<file path="src/rtl/mem_loader_pkg.sv">
// Shared SAP RAM geometry and loader FSM encodings.
// Also imported by the RAM model so both sides agree on widths.
package mem_loader_pkg;

    localparam int SAP_ADDR_WIDTH = 4;
    localparam int SAP_DATA_WIDTH = 8;

    typedef enum logic [2:0] {
        ST_IDLE      = 3'd0,
        ST_WAIT_DATA = 3'd1,
        ST_SETUP     = 3'd2,
        ST_WRITE     = 3'd3,
        ST_HOLD      = 3'd4,
        ST_RD_ADDR   = 3'd5,
        ST_RD_SAMPLE = 3'd6,
        ST_CHECK     = 3'd7
    } state_t;

endpackage

</file>
<file path="src/rtl/mem_loader_checksum.sv">
// Mod-2^DATA_WIDTH running sum with synchronous clear and add.
// Latency: sum reflects an add on the next rising edge; clear wins over add.
// Backpressure: none, accepts an add every cycle.
module mem_loader_checksum
    import mem_loader_pkg::*;
#(
    parameter int DATA_WIDTH = SAP_DATA_WIDTH
) (
    input  logic                  clk,
    input  logic                  rst_n,
    input  logic                  clr,
    input  logic                  add_vld,
    input  logic [DATA_WIDTH-1:0] add_dat,
    output logic [DATA_WIDTH-1:0] sum
);

    always_ff @(posedge clk or negedge rst_n) begin
        if (!rst_n) begin
            sum <= '0;
        end else if (clr) begin
            sum <= '0;
        end else if (add_vld) begin
            sum <= sum + add_dat;
        end
    end

endmodule

</file>
<file path="src/rtl/mem_loader.sv">
// Byte-stream programmer for the SAP RAM: writes every word in order, then reads back and compares sums.
// Latency: 3+WE_PULSE cycles per accepted byte, then 2*DEPTH+1 verify cycles before done.
// Backpressure: in_ready is high only while waiting for a byte; a stalled producer just parks the FSM.
module mem_loader
    import mem_loader_pkg::*;
#(
    parameter int ADDR_WIDTH = SAP_ADDR_WIDTH,
    parameter int DATA_WIDTH = SAP_DATA_WIDTH,
    parameter int WE_PULSE   = 1
) (
    input  logic                  clk,
    input  logic                  rst_n,
    input  logic                  start,
    input  logic                  abort,
    input  logic                  in_valid,
    input  logic [DATA_WIDTH-1:0] in_data,
    output logic                  in_ready,
    output logic [ADDR_WIDTH-1:0] mem_address,
    output logic [DATA_WIDTH-1:0] mem_data,
    output logic                  mem_write_enable,
    output logic                  mem_enable,
    input  logic [DATA_WIDTH-1:0] mem_bus,
    output logic                  busy,
    output logic                  done,
    output logic                  error
);

    localparam int                 PULSE_W    = (WE_PULSE > 1) ? $clog2(WE_PULSE) : 1;
    localparam logic [PULSE_W-1:0] PULSE_LAST = PULSE_W'(WE_PULSE - 1);

    state_t                state, state_nxt;
    logic [PULSE_W-1:0]    pulse_cnt, pulse_cnt_nxt;
    logic [ADDR_WIDTH-1:0] addr_nxt;
    logic [DATA_WIDTH-1:0] data_nxt;
    logic [DATA_WIDTH-1:0] wr_sum, rd_sum;
    logic                  we_n_nxt, oe_n_nxt, busy_nxt, done_nxt, error_nxt;
    logic                  kill, addr_last, load_go, wr_add, rd_add;

    assign kill      = abort && (state != ST_IDLE);
    assign addr_last = &mem_address;
    assign load_go   = (state == ST_IDLE) && start;
    assign in_ready  = (state == ST_WAIT_DATA);
    assign wr_add    = in_ready && in_valid && !kill;
    assign rd_add    = (state == ST_RD_SAMPLE) && !kill;

    mem_loader_checksum #(.DATA_WIDTH(DATA_WIDTH)) u_wr_sum (
        .clk     (clk),
        .rst_n   (rst_n),
        .clr     (load_go),
        .add_vld (wr_add),
        .add_dat (in_data),
        .sum     (wr_sum)
    );

    mem_loader_checksum #(.DATA_WIDTH(DATA_WIDTH)) u_rd_sum (
        .clk     (clk),
        .rst_n   (rst_n),
        .clr     (load_go),
        .add_vld (rd_add),
        .add_dat (mem_bus),
        .sum     (rd_sum)
    );

    always_ff @(posedge clk or negedge rst_n) begin
        if (!rst_n) begin
            state            <= ST_IDLE;
            pulse_cnt        <= '0;
            mem_address      <= '0;
            mem_data         <= '0;
            mem_write_enable <= 1'b1;
            mem_enable       <= 1'b1;
            busy             <= 1'b0;
            done             <= 1'b0;
            error            <= 1'b0;
        end else begin
            state            <= state_nxt;
            pulse_cnt        <= pulse_cnt_nxt;
            mem_address      <= addr_nxt;
            mem_data         <= data_nxt;
            mem_write_enable <= we_n_nxt;
            mem_enable       <= oe_n_nxt;
            busy             <= busy_nxt;
            done             <= done_nxt;
            error            <= error_nxt;
        end
    end

    always_comb begin
        state_nxt = state;
        if (kill) begin
            state_nxt = ST_IDLE;
        end else begin
            case (state)
                ST_IDLE:      if (start) state_nxt = ST_WAIT_DATA;
                ST_WAIT_DATA: if (in_valid) state_nxt = ST_SETUP;
                ST_SETUP:     state_nxt = ST_WRITE;
                ST_WRITE:     if (pulse_cnt == PULSE_LAST) state_nxt = ST_HOLD;
                ST_HOLD:      state_nxt = addr_last ? ST_RD_ADDR : ST_WAIT_DATA;
                ST_RD_ADDR:   state_nxt = ST_RD_SAMPLE;
                ST_RD_SAMPLE: state_nxt = addr_last ? ST_CHECK : ST_RD_ADDR;
                ST_CHECK:     state_nxt = ST_IDLE;
                default:      state_nxt = ST_IDLE;
            endcase
        end
    end

    // Strobes are decoded from the next state so they are registered yet aligned with it;
    // since WRITE and the read states are disjoint, the two strobes can never overlap.
    always_comb begin
        addr_nxt      = mem_address;
        data_nxt      = mem_data;
        busy_nxt      = busy;
        done_nxt      = done;
        error_nxt     = error;
        pulse_cnt_nxt = (state == ST_WRITE) ? pulse_cnt + 1'b1 : '0;
        we_n_nxt      = (state_nxt != ST_WRITE);
        oe_n_nxt      = !((state_nxt == ST_RD_ADDR) || (state_nxt == ST_RD_SAMPLE));
        if (kill) begin
            busy_nxt  = 1'b0;
            done_nxt  = 1'b0;
            error_nxt = 1'b1;
        end else begin
            case (state)
                ST_IDLE: begin
                    if (start) begin
                        addr_nxt  = '0;
                        busy_nxt  = 1'b1;
                        done_nxt  = 1'b0;
                        error_nxt = 1'b0;
                    end
                end
                ST_WAIT_DATA: if (in_valid) data_nxt = in_data;
                ST_HOLD:      addr_nxt = addr_last ? '0 : mem_address + 1'b1;
                ST_RD_SAMPLE: if (!addr_last) addr_nxt = mem_address + 1'b1;
                ST_CHECK: begin
                    done_nxt = 1'b1;
                    busy_nxt = 1'b0;
                    // if/else rather than != so an unknown readback lands on the mismatch branch
                    if (wr_sum == rd_sum) error_nxt = 1'b0;
                    else                  error_nxt = 1'b1;
                end
                default: ;
            endcase
        end
    end

endmodule
</file>
<file path="config.mk">
export PLATFORM = asap7
export DESIGN_NAME = mem_loader
export DESIGN_NICKNAME = d
export VERILOG_FILES = /design/src/rtl/mem_loader_pkg.sv /design/src/rtl/mem_loader_checksum.sv /design/src/rtl/mem_loader.sv
export SDC_FILE = /design/constraint.sdc
export NUM_CORES = 1
export LEC_CHECK = 0
export ABC_CLOCK_PERIOD_IN_PS = 1110
export BUFFER_PORTS_ARGS = -buffer_cell BUFx2_ASAP7_75t_R
export CAP_MARGIN = 30
export CORE_MARGIN = 1
export CORE_UTILIZATION = 25
export CORNER = WC
export DETAILED_ROUTE_END_ITERATION = 16
export MAX_ROUTING_LAYER = M5
export PLACE_DENSITY_LB_ADDON = 0.1
export SLEW_MARGIN = 10
export SYNTH_ARGS = -nofsm -noshare
export SYNTH_HDL_FRONTEND = slang
export SYNTH_SLANG_ARGS = --single-unit
</file>
<file path="constraint.sdc">
# times in ps, capacitances in fF
create_clock -name clk -period 1110 [get_ports clk]
set_clock_uncertainty 10 [all_clocks]
set_input_delay 222 -clock clk [delete_from_list [all_inputs] [get_ports clk]]
set_output_delay 222 -clock clk [all_outputs]
set_load 1 [all_outputs]
</file>
==> impl_metrics.toml, run 1 <==
[power]
pwr-share-seq_pct = 32.8
power_frac_comb_pct = 52.8
fin_total_pwr_uw = 137
p_per_area_nw_per_um2 = 2940
vdd_ir_drop_max_v = 0.000580
swShare_pct = 38.0
switchingPower_uw = 52.1
leakage_uw = 0.456
p_int_uw = 84.6
clock_power_share_pct = 14.4

[timing]
hold_violations = 0
drv_slew = 0
min_period_over_period_pct = 54.7
maxClockFrequency_mhz = 1650
period_needed_ps = 607
finalSetupViolCount = 0
tns_ps = 0
worst_pin_slew_ps = 240
slew_headroom_pct = 24.9
rsz0062_at_grt = "false"

[die]
row_count = 46
io-pin-count = 39
die_h_um = 14.6
die_w_um = 14.6
coreArea_um2 = 156
start_util_pct = 25.6
die_area_um2 = 214

[cells_and_area]
fill_cells = 787
drive_gt1_share_pct = 33.8
instances_no_fill = 465
finalNetCount = 396
seq_area_um2 = 14.0
area_delta_synth_final_pct = 16.7
multiInputGateArea_um2 = 22.5
final_core_util_pct = 29.9
diodes = 0

[yosys]
yosys_warnings = 1
synth_top_cell_area_share_pct = 35.1
synth.avg_cell_area_um2 = 0.131
ys_seq_area_share_pct = 35.1
synth_ff_type = "DFFASRHQNx1"
synth_area_leaders = "DFFASRHQNx1, XNOR2x2, AO21x1"
yosys_register_bits = 37
ys_types = 34
async_flop_share_pct = 100
syn_area_um2 = 40.0
synth_top_area_cell = "DFFASRHQNx1"
syn_inst = 306

[route]
wl_m3_um = 378
routed_wl_um = 835
detail_route.wl_per_cell_um = 1.80
viasPerCell = 6.14
drcViolationCount = 0
vias = 2853
drtIter0Drc = 64
ant_nets = 0
wl_m2_um = 390
dr_wl_m4_um = 44
drt_pass1_iterations = 2

[grt]
grt_usage_pct = 6.47
grt_max_degree = 26
grt_pass1_wl_um = 1330
overflow = 0
grt_pass1_vias = 2676

[setup_path]
r2r_slack_ps = 553
reg2reg_to = "u_wr_sum.sum[6]"
worst_ep_required_time_ps = 878
critPathCapture = "in_ready"
slowest_stage = "DFFASRHQNx1"
arrival_ps = 375
startpoint_type = "flop"
worstRegToRegCells = 6
worstReg2RegStart = "state[0]"
end_kind = "output pin"
crit_start = "state[0]"
cpPeakStageDelay_ps = 150
crit_fanout = 13
critical_path_class = "reg -> out"
cp_cell_sequence = "INVx1 > AND3x1 > BUFx2"

[cts]
cts_sinks = 37
cts_setup_buffers = 0
clk_latency_ps = 82
cts_tree = "done"
cts.path.max_buffers = 2
hold_buffers = 0
cts_root_buf = "BUFx4"
h-tree-depth = 2
cts_resized = 0
clkTransAtPathRegs_ps = 34
numCtsBuffers = 5

[placement]
dp.cells = 458
gp_congestion = 0.564
io_buffers = 38
dp_hpwl_um = 639

[run]
maxCapViolCount = 0

[outcome]
status = "complete, no violations"

[min_path]
min_path_type = "reg -> reg"
==> power groups by stage <==
stage / combinational [µW] / sequential [µW] / clock, µW
floorplan: 63.1 / 43.0 / 0
global route: 77.0 / 46.0 / 21.9
CTS: 73.2 / 45.2 / 20.6
detailed placement: 72.9 / 45.9 / 0
global placement: 72.9 / 46.0 / 0
finish: 72.3 / 45.1 / 19.8
==> layout by cell type, fill, tap and decap left out, types with 3 or more instances in the layout <==
| cell type | n |
|---|---|
| OA211x2 | 9 |
| OR4x1 | 3 |
| AO21x1 | 27 |
| OA21x2 | 10 |
| AO22x1 | 6 |
| AND3x1 | 14 |
| OR3x1 | 8 |
| MAJx2 | 8 |
| AOI21x1 | 4 |
| BUFx4 | 5 |
| XOR2x2 | 9 |
| BUFx2 | 39 |
| TIEHIx1 | 37 |
| AO221x1 | 3 |
| AND2x2 | 17 |
| NOR2x1 | 9 |
| NAND2x1 | 17 |
| XNOR2x2 | 15 |
| OR2x2 | 7 |
| AND4x1 | 4 |
| OAI21x1 | 15 |
| OA22x2 | 4 |
| INVx1 | 50 |
| DFFASRHQNx1 | 37 |
==> layout make-up <==
type / count / share of cell area (%)
Clock buffer: 6 / 1.47
Multi-Input combinational cell: 203 / 48.3
Clock inverter: 1 / 0.188
Timing Repair Buffer: 39 / 6.09
Sequential cell: 37 / 30.1
Tap cell: 92 / 5.75
Tie cell: 37 / 3.47
Inverter: 50 / 4.69
==> flip-flops by register name, summed over array words and instances (netlist names), 3 cells and up <==
signal        flops
mem_address       4
state             3
u_wr_sum.sum      8
mem_data          8
u_rd_sum.sum      8
==> worst min path at each step <==
stage	start	endpoint	slack, ps	depth (start not counted)
6_report	mem_data[0]	mem_data[0]	74	1
3_5_place_dp	mem_data[0]	mem_data[0]	73	1
2_1_floorplan	mem_data[0]	mem_data[0]	70	1
3_3_place_gp	mem_data[0]	mem_data[0]	74	1
5_1_grt	mem_data[0]	mem_data[0]	80	1
4_1_cts	mem_data[0]	mem_data[0]	74	1
==> per-layer routing <==
metal / up-vias / track usage [%] / share of wire [%]
M6: 0 / - / 0
M4: 18 / 1.45 / 5.3
M5: 0 / 1.59 / 2.5
M1: 1118 / - / -
M7: - / - / 0
M3: 110 / 9.00 / 45
M2: 1607 / 12.3 / 47
==> through the flow <==
| stage | worst slack (ps) | cell area, µm² | hold slack, ps |
|---|---|---|---|
| after floorplan | 516 | 41.6 | 69.8 |
| after CTS | 499 | 46.7 | 74.1 |
| after detailed placement | 466 | 45.9 | 73.2 |
| after global placement | 469 | 45.9 | 73.8 |
| final | 503 | 46.7 | 73.7 |
| after global routing | 483 | 46.7 | 79.6 |
==> Yosys cell counts, drive strengths merged (2+ instances only) <==
cell type,count
AND4,4
BUF,15
NOR2,9
OR2,7
MAJ,8
OA211,9
AND3,14
OA21,10
OR4,3
DFFASRHQN,37
OA22,4
AOI211,2
XOR2,9
INV,50
OAI21,15
AO221,3
AND2,17
OAI22,2
OR3,8
NAND2,17
AO21,27
FA,2
AO32,2
AO22,6
AOI21,4
XNOR2,15
==> cells by family (layout without fill, tap and decap cells) <==
logic type | count (synthesis) | in the layout | share of synthesized area, %
other | 1 | 37 | 0.109
DFF | 37 | 37 | 35.1
buffers and inverters | 65 | 96 | 8.46
xor gates and xnor gates | 24 | 24 | 9.63
and+or+nand+nor | 83 | 83 | 18.9
AOI/OAI and AO/OA | 86 | 86 | 24.1
adders and majority gates | 10 | 10 | 3.65
==> critical path, delay by kind of cell, from the launching register on <==
family	cells	cell delay [ps]
buffers and inverters	2	90
flip-flops	1	150
AND/OR/NAND/NOR	1	52
(Power assumes the default switching activity.)
==> run 2: changes to the inputs <==
- ABC_CLOCK_PERIOD_IN_PS: 1110 -> 530
- clock period: 1110 -> 530 ps (I/O delays scaled with it)
==> run 2 against run 1 <==
First-iteration DRC count up 77%. Critical path depth grew 7. Routed wire length is 1.2% higher. Core utilization rose by 0.56 points. Total power up 110%. Largest cell class unchanged. Highest routed layer unchanged.
==> impl_metrics.toml, run 2 (synthesis results as in run 1) <==
[cts]
cts_tree = "done"
cts_resized = 0
cts.path.max_buffers = 2
cts_setup_buffers = 0
cts_sinks = 37
clk_latency_ps = 84
clkTransAtPathRegs_ps = 38
h-tree-depth = 2
hold_buffers = 0
numCtsBuffers = 5
cts_root_buf = "BUFx4"

[timing]
period_needed_ps = 483
finalSetupViolCount = 0
rsz0062_at_grt = "false"
hold_violations = 0
tns_ps = 0
drv_slew = 0
worst_pin_slew_ps = 202
maxClockFrequency_mhz = 2070
hold_slack_ps = 43.4
fin_ws_ps = 46.6
slew_headroom_pct = 36.7
min_period_over_period_pct = 91.2

[route]
routed_wl_um = 845
viasPerCell = 5.96
vias = 2845
drcViolationCount = 0
drtIter0Drc = 113
drt_pass1_iterations = 4
ant_nets = 0
detail_route.wl_per_cell_um = 1.77

[cells_and_area]
area_delta_synth_final_pct = 18.9
finalNetCount = 407
design_area_um2 = 47.5
layout_common_cells = "INVx1, BUFx2, DFFASRHQNx1, TIEHIx1, AO21x1"
fill_cells = 795
drive_gt1_share_pct = 35.8
diodes = 0
reg.largest.list = "mem_data x8, u_rd_sum.sum x8, u_wr_sum.sum x8"

[die]
die_w_um = 14.6
start_util_pct = 25.6
coreArea_um2 = 156
row_count = 46
die_h_um = 14.6
io-pin-count = 39
die_area_um2 = 214

[power]
power_frac_comb_pct = 54.3
p_per_area_nw_per_um2 = 6130
vdd_ir_drop_max_v = 0.00126
pwr-share-seq_pct = 31.0
leakage_uw = 0.474
switchingPower_uw = 110
swShare_pct = 37.9
fin_total_pwr_uw = 292
clock_power_share_pct = 14.7
p_int_uw = 181

[setup_path]
path_common_cell = "INVx1"
critical_path_class = "reg -> reg"
slowest_stage = "DFFASRHQNx1"
reg2reg_to = "u_wr_sum.sum[6]"
startpoint_type = "flop"
arrival_ps = 530
worst_ep_required_time_ps = 577
r2r_slack_ps = 47
worstRegToRegCells = 10
crit_fanout = 2
cp_cell_sequence = "INVx1 > AND2x2 > FAx1 > INVx1 > MAJx2 > AO221x1 > NAND2x1 > XNOR2x2 > OAI21x1 > AO21x1"
end_kind = "flop"
worstReg2RegStart = "u_wr_sum.sum[0]"
cpPeakStageDelay_ps = 92

[grt]
grt_pass1_wl_um = 1350
overflow = 0
grt_max_degree = 27
grt_usage_pct = 6.50
grt_pass1_vias = 2697

[placement]
io_buffers = 38
dpl_worst_slack_ps = 12.4
dp_hpwl_um = 652
placedInstanceArea_um2 = 46.7
gp_congestion = 0.571

[run]
maxCapViolCount = 0

[min_path]
min_path_type = "in -> async"

[outcome]
status = "complete, no violations"
-- run 2: changes by cell type in the layout (fill, tap and decap cells not counted), sizes merged --
| cell | delta |
|---|---|
| BUF | +12 |
-- run 2: metrics by stage --
| step | util (%) | std cells |
|---|---|---|
| after CTS | 30.4 | 477 |
| after floorplan | - | 342 |
| final | 30.4 | 477 |
| after detailed placement | 29.9 | 469 |
| after global routing | 30.4 | 477 |
| after global placement | 29.9 | 469 |
-- run 2: metal layers --
layer	vias to the layer above	GRT usage, %	wire length [µm]
M1	1141	-	-
M2	1585	12.8	415
M3	99	8.86	370
M4	20	1.28	37
M5	0	1.59	22
M6	0	-	0
M7	-	-	0
-- run 2: worst max-delay path: cells and delay by family (launching register included) --
family | cells | cell delay, ps
buf+inv | 2 | 48
xor+xnor | 1 | 58
simple gates | 2 | 56
compound gates | 3 | 100
flops | 1 | 92
fa+ha+maj | 2 | 94
-- run 2: final cells by class --
type / count / area (µm²) / share of cell area [%]
multi-input cells: 203 / 22.5 / 47.4
flip-flops and latches: 37 / 14.0 / 29.5
repair buffers: 50 / 3.66 / 7.70
well taps: 92 / 2.68 / 5.64
inverters: 50 / 2.19 / 4.60
tie cells: 37 / 1.62 / 3.40
clock buffers: 7 / 0.758 / 1.60
clock inverters: 1 / 0.0729 / 0.153
-- run 2: worst max path at each step --
stage                            to  slack [ps]            start
floorplan           u_wr_sum.sum[6]          49  u_wr_sum.sum[0]
global placement    u_rd_sum.sum[6]          13       mem_bus[0]
detailed placement  u_rd_sum.sum[6]          12       mem_bus[0]
CTS                 u_wr_sum.sum[6]          44  u_wr_sum.sum[0]
global route        u_wr_sum.sum[6]          25  u_wr_sum.sum[0]
finish              u_wr_sum.sum[6]          47  u_wr_sum.sum[0]
-- run 2: power by group through the flow --
stage | combinational, µW | clock (µW) | sequential (µW)
after floorplan | 132 | 0 | 89.9
final | 158 | 43.0 | 90.3
after global placement | 160 | 0 | 92.1
after CTS | 160 | 44.7 | 90.7
after detailed placement | 160 | 0 | 92.2
after global routing | 168 | 47.4 | 91.9
==> run 3: changes to the inputs <==
- CORE_UTILIZATION: 25 -> 53
==> run 3 against run 2 <==
Sequential power barely moved. Core utilization increased by 34 points. Global-route usage increased by 4.0 points.
==> impl_metrics.toml, run 3 (synthesis results as in run 1) <==
[outcome]
status = "complete, no violations"

[cts]
cts_root_buf = "BUFx2"
cts_sinks = 37
cts_resized = 0
clk_latency_ps = 80
cts.path.max_buffers = 2
numCtsBuffers = 5
cts_setup_buffers = 0
hold_buffers = 0
clkTransAtPathRegs_ps = 59
cts_tree = "done"
h-tree-depth = 2

[cells_and_area]
final_common_cell = "BUFx2"
drive_gt1_share_pct = 36.0
area_delta_synth_final_pct = 16.7
fill_cells = 429
layout_common_cells = "BUFx2, INVx1, DFFASRHQNx1, TIEHIx1, AO21x1"
diodes = 0
final_core_util_pct = 64.5
reg.largest.list = "mem_data x8, u_rd_sum.sum x8, u_wr_sum.sum x8"
finalNetCount = 408

[route]
drcViolationCount = 0
viasPerCell = 6.51
routed_wl_um = 706
ant_nets = 0
vias = 2915
detail_route.wl_per_cell_um = 1.58
drtIter0Drc = 99
drt_pass1_iterations = 3

[timing]
rsz0062_at_grt = "false"
period_needed_ps = 498
min_period_over_period_pct = 94.0
slew_headroom_pct = 32.9
fin_ws_ps = 31.7
maxClockFrequency_mhz = 2010
drv_slew = 0
tns_ps = 0
finalSetupViolCount = 0
worst_pin_slew_ps = 215
hold_violations = 0

[setup_path]
cp_cell_sequence = "INVx1 > AND2x2 > FAx1 > INVx1 > MAJx2 > AO221x1 > NAND2x1 > XNOR2x2 > OAI21x1 > AO21x1"
crit_start = "u_wr_sum.sum[0]"
crit_fanout = 2
slowest_stage = "DFFASRHQNx1"
critPathCapture = "u_wr_sum.sum[6]"
worst_ep_required_time_ps = 573
arrival_ps = 541
reg2reg_to = "u_wr_sum.sum[6]"
critical_path_class = "reg -> reg"
end_kind = "flop"
path_common_cell = "INVx1"
startpoint_type = "flop"
cpPeakStageDelay_ps = 100
r2r_slack_ps = 32
worstRegToRegCells = 10
worstReg2RegStart = "u_wr_sum.sum[0]"

[power]
leakage_uw = 0.475
vdd_ir_drop_max_v = 0.00176
p_per_area_nw_per_um2 = 6120
fin_total_pwr_uw = 285

[die]
die_area_um2 = 114
coreArea_um2 = 72.3
die_h_um = 10.7
start_util_pct = 55.3
row_count = 31
die_w_um = 10.7
io-pin-count = 39

[min_path]
min_path_type = "in -> async"

[placement]
dp_hpwl_um = 553
dpl_worst_slack_ps = 12.3
io_buffers = 38
gp_congestion = 0.569

[grt]
grt_pass1_vias = 2745
grt_usage_pct = 10.5
overflow = 0
grt_pass1_wl_um = 1200
grt_max_degree = 32

[run]
maxCapViolCount = 0
-- run 3: cell count changes in the layout (fill, tap and decap cells not counted) --
cell,change
BUFx2,+5
BUFx4,-5
BUFx3,-1
BUFx6f,+1
INVx4,+1
-- run 3: layout make-up --
class | instances | area, µm² | share of cell area (%)
Sequential cell | 37 | 14.0 | 30.1
Inverter | 50 | 2.19 | 4.69
Timing Repair Buffer | 51 | 3.79 | 8.13
Clock buffer | 6 | 0.539 | 1.16
Multi-Input combinational cell | 203 | 22.5 | 48.3
Tie cell | 37 | 1.62 | 3.47
Tap cell | 62 | 1.81 | 3.88
Clock inverter | 2 | 0.160 | 0.344
-- run 3: critical path, delay by kind of cell, from the launching register on --
| family | cells | cell delay, ps |
|---|---|---|
| buf+inv | 2 | 50 |
| simple gates | 2 | 58 |
| fa+ha+maj | 2 | 95 |
| xor+xnor | 1 | 58 |
| compound gates | 3 | 100 |
| flops | 1 | 100 |
-- run 3: worst min path at each step --
stage | endpoint | depth (start not counted)
global placement | mem_data[0] | 1
CTS | mem_data[1] | 2
detailed placement | mem_data[0] | 1
floorplan | mem_enable | 0
global route | mem_data[1] | 2
finish | mem_data[0] | 1
-- run 3: layer usage --
metal,GRT usage (%),wire [µm],up-vias
M1,-,-,1143
M2,19.0,295,1628
M3,16.3,344,122
M4,2.16,47,22
M5,1.65,18,0
M6,-,0,0
M7,-,0,-
-- run 3: metrics by stage --
step                      instance area (µm²)  hold slack, ps  instances
after CTS                                46.7            43.4        448
after global routing                     46.7            39.4        448
final                                    46.7            44.5        448
after detailed placement                 46.0            73.9        440
after floorplan                          41.6            53.2        342
after global placement                   46.0            73.8        440
-- run 3: power by group --
part,leakage (µW),switching (µW),internal [µW],total [µW]
Clock,0.0105,22.3,14.0,36.3
Combinational,0.387,74.0,84.5,159
Sequential,0.0771,13.6,76.5,90.1
